$ cat config.mk
export PLATFORM = ihp-sg13g2
export DESIGN_NAME = lieat_exu_wbck
export DESIGN_NICKNAME = d
export VERILOG_FILES = /design/src/rtl/lieat_exu_wbck.sv
export SDC_FILE = /design/constraint.sdc
export NUM_CORES = 1
export LEC_CHECK = 0
export ABC_AREA = 1
export BUFFER_PORTS_ARGS = -buffer_cell sg13g2_buf_2
export CAP_MARGIN = 20
export CORE_AREA = 25 25 196 157
export CTS_BUF_LIST = sg13g2_buf_8
export DETAILED_ROUTE_END_ITERATION = 6
export DIE_AREA = 0 0 221 182
export GPL_TIMING_DRIVEN = 0
export PLACE_DENSITY = 0.81
export REMOVE_ABC_BUFFERS = 1
export SETUP_SLACK_MARGIN = 0.5
export SYNTH_ARGS = -nofsm -noshare
export SYNTH_HDL_FRONTEND = slang
export SYNTH_SLANG_ARGS = --single-unit
$ cat constraint.sdc
create_clock -name clock -period 1 [get_ports clock]
set_input_delay 0.2 -clock clock [delete_from_list [all_inputs] [get_ports clock]]
set_output_delay 0.2 -clock clock [all_outputs]
set_load 0.02 [all_outputs]
$ cat src/rtl/lieat_exu_wbck.sv
// rtl/lieat_exu_wbck.sv - EXU/long-path writeback merge with 2-entry EXU buffer
// Single registered regfile write port; long path preempts EXU unless the buffer is full.
module lieat_exu_wbck #(
  parameter int XLEN    = 32,
  parameter int RFIDX_W = 5
) (
  input  logic               clock,
  input  logic               reset,
  input  logic               ex_valid,
  output logic               ex_ready,
  input  logic               ex_rdwen,
  input  logic [RFIDX_W-1:0] ex_rdidx,
  input  logic [XLEN-1:0]    ex_result,
  input  logic               lng_valid,
  output logic               lng_ready,
  input  logic [RFIDX_W-1:0] lng_rdidx,
  input  logic [XLEN-1:0]    lng_result,
  output logic               rf_wen,
  output logic [RFIDX_W-1:0] rf_waddr,
  output logic [XLEN-1:0]    rf_wdata,
  input  logic [RFIDX_W-1:0] chk_rdidx,
  output logic               chk_hit,
  output logic [1:0]         buf_cnt
);

  logic [1:0]              cnt_q, cnt_d;
  logic                    wptr_q, wptr_d;
  logic                    rptr_q, rptr_d;
  logic [1:0]              ent_rdwen_q, ent_rdwen_d;
  logic [1:0][RFIDX_W-1:0] ent_rdidx_q, ent_rdidx_d;
  logic [1:0][XLEN-1:0]    ent_data_q, ent_data_d;
  logic                    rf_wen_q, rf_wen_d;
  logic [RFIDX_W-1:0]      rf_waddr_q, rf_waddr_d;
  logic [XLEN-1:0]         rf_wdata_q, rf_wdata_d;

  logic               full, empty, pop, push, take_lng, bypass;
  logic               win_valid, win_rdwen;
  logic [RFIDX_W-1:0] win_rdidx;
  logic [XLEN-1:0]    win_data;
  logic [1:0]         ent_vld;

  always_comb begin
    full      = (cnt_q == 2'd2);
    empty     = (cnt_q == 2'd0);
    ex_ready  = !full;
    lng_ready = !full;

    // Full buffer forces a drain; otherwise the long path preempts buffered EXU results.
    pop      = full | (!lng_valid & !empty);
    take_lng = !full & lng_valid;
    bypass   = !full & !lng_valid & empty & ex_valid;
    push     = ex_valid & !full & !bypass;

    win_valid = pop | take_lng | bypass;
    win_rdwen = 1'b0;
    win_rdidx = '0;
    win_data  = '0;
    if (pop) begin
      win_rdwen = ent_rdwen_q[rptr_q];
      win_rdidx = ent_rdidx_q[rptr_q];
      win_data  = ent_data_q[rptr_q];
    end else if (take_lng) begin
      win_rdwen = 1'b1;
      win_rdidx = lng_rdidx;
      win_data  = lng_result;
    end else if (bypass) begin
      win_rdwen = ex_rdwen;
      win_rdidx = ex_rdidx;
      win_data  = ex_result;
    end

    cnt_d  = cnt_q + {1'b0, push} - {1'b0, pop};
    wptr_d = wptr_q ^ push;
    rptr_d = rptr_q ^ pop;

    ent_rdwen_d = ent_rdwen_q;
    ent_rdidx_d = ent_rdidx_q;
    ent_data_d  = ent_data_q;
    if (push) begin
      ent_rdwen_d[wptr_q] = ex_rdwen;
      ent_rdidx_d[wptr_q] = ex_rdidx;
      ent_data_d[wptr_q]  = ex_result;
    end

    // x0 writes still consume their slot but never assert the enable.
    rf_wen_d   = win_valid & win_rdwen & (win_rdidx != '0);
    rf_waddr_d = win_valid ? win_rdidx : rf_waddr_q;
    rf_wdata_d = win_valid ? win_data  : rf_wdata_q;
  end

  always_comb begin
    ent_vld[0] = full | ((cnt_q == 2'd1) & !rptr_q);
    ent_vld[1] = full | ((cnt_q == 2'd1) &  rptr_q);
    chk_hit = 1'b0;
    for (int i = 0; i < 2; i++) begin
      if (ent_vld[i] && ent_rdwen_q[i] && (ent_rdidx_q[i] == chk_rdidx) && (chk_rdidx != '0))
        chk_hit = 1'b1;
    end
  end

  always_ff @(posedge clock) begin
    if (reset) begin
      cnt_q       <= '0;
      wptr_q      <= 1'b0;
      rptr_q      <= 1'b0;
      ent_rdwen_q <= '0;
      ent_rdidx_q <= '0;
      ent_data_q  <= '0;
      rf_wen_q    <= 1'b0;
      rf_waddr_q  <= '0;
      rf_wdata_q  <= '0;
    end else begin
      cnt_q       <= cnt_d;
      wptr_q      <= wptr_d;
      rptr_q      <= rptr_d;
      ent_rdwen_q <= ent_rdwen_d;
      ent_rdidx_q <= ent_rdidx_d;
      ent_data_q  <= ent_data_d;
      rf_wen_q    <= rf_wen_d;
      rf_waddr_q  <= rf_waddr_d;
      rf_wdata_q  <= rf_wdata_d;
    end
  end

  assign rf_wen   = rf_wen_q;
  assign rf_waddr = rf_waddr_q;
  assign rf_wdata = rf_wdata_q;
  assign buf_cnt  = cnt_q;

endmodule

Yosys cells after proc, flatten, opt, wreduce, memory -nomap -nowiden
Cells that the tools add are included.
{"block": "word_totals", "regBits": 118, "input_bits": 84, "output_inout_bits": 43, "word_cells": 79}
{"block": "op_classes", "addsub": 2, "n_lt_le_gt_ge": 3, "n_eq_ne": 4, "mux": 26, "bitwise": 18, "reduce_logical": 15}
{"op": "two-way mux 32 bit", "count": 6}
{"op": "bitwise mux 64 bit", "count": 1}
{"op": "demux 32 bit (select 1 bit)", "count": 1}
{"op": "two-way mux 5 bit", "count": 6}
{"op": "AND 1 bit", "count": 11}
{"op": "bitwise mux 10 bit", "count": 1}
{"op": "equality test 5 bit", "count": 2}
{"op": "nonzero test 5 bit", "count": 2}
{"op": "two-way mux 1 bit", "count": 8}
{"op": "logical AND 1 bit", "count": 7}
{"op": "demux 5 bit (select 1 bit)", "count": 1}
{"op": "zero test 1 bit", "count": 5}
{"op": "bitwise OR 1 bit", "count": 5}
{"op": "< comparator 1 x 2 -> 1 bit, second input constant", "count": 2}
{"op": "adder 2 x 1 -> 2 bit", "count": 1}
{"op": "bitwise mux 2 bit", "count": 1}
{"op": "equality test 2 x 1 -> 1 bit, second input constant", "count": 1}
{"op": "equality test 2 bit, second input constant", "count": 1}
{"op": "zero test 2 bit", "count": 1}
{"op": "subtractor 2 x 1 -> 2 bit", "count": 1}
{"op": "bitwise XOR 1 bit", "count": 2}
{"op": "demux 1 bit (select 1 bit)", "count": 1}
{"op": "greater-or-equal comparator 1 bit, second input constant", "count": 1}

Logic depth before layout (Yosys ltp)
{"block": "logic_depth", "word_depth": 10, "depth_mapped": 11, "depth_no_buf": 9}

Worst setup path after synthesis
OpenSTA, ideal clock, no wires.
{"block": "synth_timing", "path_kind": "reg-to-output", "startpoint": "register rptr_q", "endpoint": "output chk_hit", "arrival_ns": 0.871, "t_required_ns": 0.800, "slack_ns": -0.071, "stages_incl_launch_ff": 8, "n_path_buf": 3, "path_cell_list": "dfrbpq_1 -> buf_2 -> buf_2 -> buf_2 -> a21oi_1 -> nor3_1 -> nand2_1 -> a21oi_1"}
{"block": "synth_via", "elab_chain_cells": 8, "word_cells_on_any_way": 13, "cone_classes": "2 x mux; 4 x bitwise; 7 x reduce/logical"}
{"item": "start: declaration", "line_no": "28", "source": "logic rptr_q, rptr_d;"}
{"item": "start signal: assignment", "line_no": "115", "source": "rptr_q <= rptr_d;"}
{"item": "zero test 1 bit", "line_no": "92", "source": "ent_vld[0] = full | ((cnt_q == 2'd1) & !rptr_q);"}
{"item": "AND 1 bit", "line_no": "92"}
{"item": "bitwise OR 1 bit", "line_no": "92"}
{"item": "logical AND 1 bit (3 in a row)", "line_no": "96", "source": "if (ent_vld[i] && ent_rdwen_q[i] && (ent_rdidx_q[i] == chk_rdidx) && (chk_rdidx != '0))"}
{"item": "two-way mux 1 bit", "line_no": "96"}
{"item": "two-way mux 1 bit *", "line_no": "96"}
{"item": "end: declaration", "line_no": "22", "source": "output logic chk_hit,"}
Mark *: on every way between the ends. The rest lies on a longest branch, timed or not.

Worst setup path after layout
{"block": "layout_timing", "startpoint": "register cnt_q[0], in the netlist buf_cnt[0]", "endpoint": "output chk_hit"}
{"block": "layout_via", "elab_chain_cells": 8, "word_cells_on_any_way": 14, "cone_classes": "2 x eq/ne; 2 x mux; 4 x bitwise; 6 x reduce/logical"}
{"item": "start: declaration", "line_no": "26", "source": "logic [1:0] cnt_q, cnt_d;"}
{"item": "start signal: assignment", "line_no": "113", "source": "cnt_q <= cnt_d;"}
{"item": "equality test 2 x 1 -> 1 bit", "line_no": "92, 93"}
{"item": "AND 1 bit", "line_no": "92"}
{"item": "bitwise OR 1 bit", "line_no": "92"}
{"item": "logical AND 1 bit (3 in a row)", "line_no": "96"}
{"item": "two-way mux 1 bit", "line_no": "96"}
{"item": "two-way mux 1 bit *", "line_no": "96"}
Marks and branches as above.

==> flow_metrics.env <==
export IMPL_dpl_cell_count=987
export IMPL_n_tap_cell=0
export IMPL_p_leak_uw=0.425
export IMPL_initialDrtViolationCount=680
export IMPL_worst_r2r_cell_count=12
export IMPL_antenna_cells=0
export IMPL_cts_sinks=118
export IMPL_dr_pass1_iters=5
export IMPL_grt_pass1_wl_um=52500
export IMPL_antenna_found_initial=0
export IMPL_post_drt_wl_per_cell_um=33.0
export IMPL_grt_max_degree=17
export IMPL_die_area_mm2=0.0402
export IMPL_grt_overflow_total=0
export IMPL_vias=7337
export IMPL_synth_simple_area_share_pct=10.1
export IMPL_die_w_um=221
export IMPL_rows=34
export IMPL_synth_avg_cell_area_um2=15.3
export IMPL_port_buffers=126
export IMPL_synth_top_cell_area_share_pct=52.7
export IMPL_start_kind="flip-flop"
export IMPL_instances_no_fill=1187
export IMPL_h_tree_depth=5
export IMPL_setup_viol=120
export IMPL_holdCritPathClass="primary input to flip-flop"
export IMPL_rsz0062_at_grt="true"
export IMPL_worst_slew_pin_slew_ps=308
export IMPL_final_cell_area_mm2=0.0191
export IMPL_initial_core_util_pct=50.1
export IMPL_synth_xor_area_share_pct=1.19
export IMPL_drt_metal2_wl_um=18800
export IMPL_gp_congestion=0.543
export IMPL_pwr_share_clk_pct=35.8
export IMPL_yosysSeqAreaShare_pct=52.7
export IMPL_fanout_violations=1
export IMPL_viasPerCell=6.18
export IMPL_cts_root_buf="buf_8"
export IMPL_sw_frac_of_total_pct=21.1
export IMPL_synth_area_mm2=0.0110
export IMPL_area_growth_pct=73.9
export IMPL_grt_pass1_vias=6995
export IMPL_p_comb_share_pct=17.7
export IMPL_crit_fanout=3
export IMPL_synth_top_cells_by_area="dfrbpq_1, a21oi_1, o21ai_1"
export IMPL_synth_comb_area_leader="compound AO/OA/AOI/OAI gates"
export IMPL_clock_latency_ps=310
export IMPL_internal_power_uw=12000
export IMPL_arrival_ps=1330
export IMPL_hold_viol=0
export IMPL_drive_gt1_share_pct=34.8
export IMPL_slew_viol_final=0
export IMPL_cts_tree="done"
export IMPL_holdPathStages=3
export IMPL_numCtsBuffers=49
export IMPL_wl_metal3_um=15600
export IMPL_fin_crit_ps=1530
export IMPL_placed_area_mm2=0.0130
export IMPL_path_class="flip-flop to primary output"
export IMPL_antenna_left=0
export IMPL_max_freq_mhz=653
export IMPL_cp_end_kind="primary output"
export IMPL_violations="max-fanout violations, negative setup slack"
export IMPL_place_hpwl_um=21500
export IMPL_synth_seq_cells=118
export IMPL_cts_buffer_depth=3
export IMPL_muxShareOfSynthArea_pct=0
export IMPL_fin_crit_sh_pct=153
export IMPL_cp_required_ps=800
export IMPL_r2r_setup_slack_ps=-440
export IMPL_switchingPower_uw=3210
export IMPL_vdd_drop_max_uv=8370
export IMPL_clk_pin_slew_ps=30
export IMPL_power_density_mw_per_mm2=796
export IMPL_synth_compound_area_share_pct=25.9
export IMPL_fin_ws_ps=-531
export IMPL_place_ws_ps=-1060
export IMPL_seq_power_share_pct=46.5
export IMPL_synthCells=716
export IMPL_status="finished, violations left"
export IMPL_wl_metal4_um=4530
export IMPL_ios=127
export IMPL_post_synth_top_area_cell="dfrbpq_1"
export IMPL_die_height_um=182
export IMPL_cap_violations=0
export IMPL_totalWireLength_um=39100
export IMPL_core_area_mm2=0.0219
export IMPL_drc_errors=0
export IMPL_finalNetCount=1263
export IMPL_skew_ps=12.3
export IMPL_ys_warn_count=1
export IMPL_slew_headroom_pct=87.7
export IMPL_ys_types=24
export IMPL_track_usage_pct=11.5
[timing repair]
action                                  CTS  global route
hold buffers                              0             0
endpoints found under the setup margin  161           161
pin swaps                                55            42
setup buffers                            88            53
gates resized for setup                 402            72
[stage by stage]
step / setup TNS (ps) / hold WS [ps] / total power, µW / utilization (%)
2_1_floorplan: -88430 / 253 / 7690 / -
3_3_place_gp: -176180 / 276 / 8160 / 56.4
3_5_place_dp: -74500 / 280 / 8260 / 59.2
4_1_cts: -19280 / 82.7 / 14600 / 82.5
5_1_grt: -37780 / 85.8 / 15600 / 87.1
6_report: -30840 / 93.6 / 15200 / 87.1
[cell usage after synthesis]
library cell / count
a21oi_1: 141
o21ai_1: 126
dfrbpq_1: 118
nand2_1: 86
inv_1: 83
nor2_1: 22
a22oi_1: 21
buf_2: 21
buf_1: 19
buf_4: 14
a221oi_1: 13
nand3_1: 12
nor2b_1: 7
nand2_2: 5
nor3_1: 5
xor2_1: 5
buf_8: 4
xnor2_1: 4
nand2b_1: 3
inv_2: 2
inv_4: 2
nor2_2: 1
nor4_1: 1
tiehi: 1
[worst paths after layout]
check / from / end
worst min-delay path: ex_result[2] / ent_data_q[34]$_SDFFE_PP0P_
worst min register to register: ent_data_q[23]$_SDFFE_PP0P_ / ent_data_q[23]$_SDFFE_PP0P_
worst max register to register: buf_cnt[1]$_SDFF_PP0_ / ent_rdidx_q[4]$_SDFFE_PP0P_
worst max-delay path: buf_cnt[0]$_SDFF_PP0_ / chk_hit
[cell type report]
type,instances,area [µm²]
fillers,633,2820
inverters,87,530
multi-input cells,452,4340
clock buffers,49,1160
flip-flops and latches,118,5860
repair buffers,353,6300
tie cells,118,856
clock inverters,10,54.4
[registers in the layout (all words and copies together) (netlist names), 2 cells and up]
name / cells
ent_data_q: 64
rf_wdata: 32
ent_rdidx_q: 10
rf_waddr: 5
buf_cnt: 2
ent_rdwen_q: 2
[critical path, stage by stage (launching register included)]
cell and delay [ps]:
dfrbpq_2 210, inv_4 40, nor2_1 150, a21oi_1 150, nor3_1 170, nand2_2 110, a21oi_2 110, buf_8 90
[kinds of logic after synthesis]
family | Yosys count
compound gates | 301
xor+xnor | 9
flops | 118
other cells | 1
simple gates | 142
buf+inv | 145
[per-layer routing]
layer | share of wire (%) | global-route usage (%) | vias to the layer above
Metal5 | 0.30 | 0.131 | -
Metal4 | 12 | 0.891 | 22
Metal3 | 40 | 17.3 | 569
Metal2 | 48 | 29.1 | 3401
Metal1 | - | - | 3345
[power by group through the flow]
stage | logic [µW] | clock network [µW] | registers, µW
2_1_floorplan | 603 | 0 | 7090
3_3_place_gp | 1120 | 0 | 7040
3_5_place_dp | 1240 | 0 | 7020
4_1_cts | 2260 | 5320 | 7030
5_1_grt | 2830 | 5690 | 7070
6_report | 2690 | 5440 | 7060
[cells in the final DEF (no fill, tap or decap), types with 15 or more instances in the layout]
master and count:
buf_16 57, buf_1 96, a21oi_1 109, a21oi_2 32, tiehi 118, dfrbpq_1 77
buf_2 108, inv_1 92, o21ai_1 126, nand2_2 19, a22oi_1 21, dfrbpq_2 41
buf_4 15, buf_8 126, nand2_1 72
(Power assumes the default switching activity.)
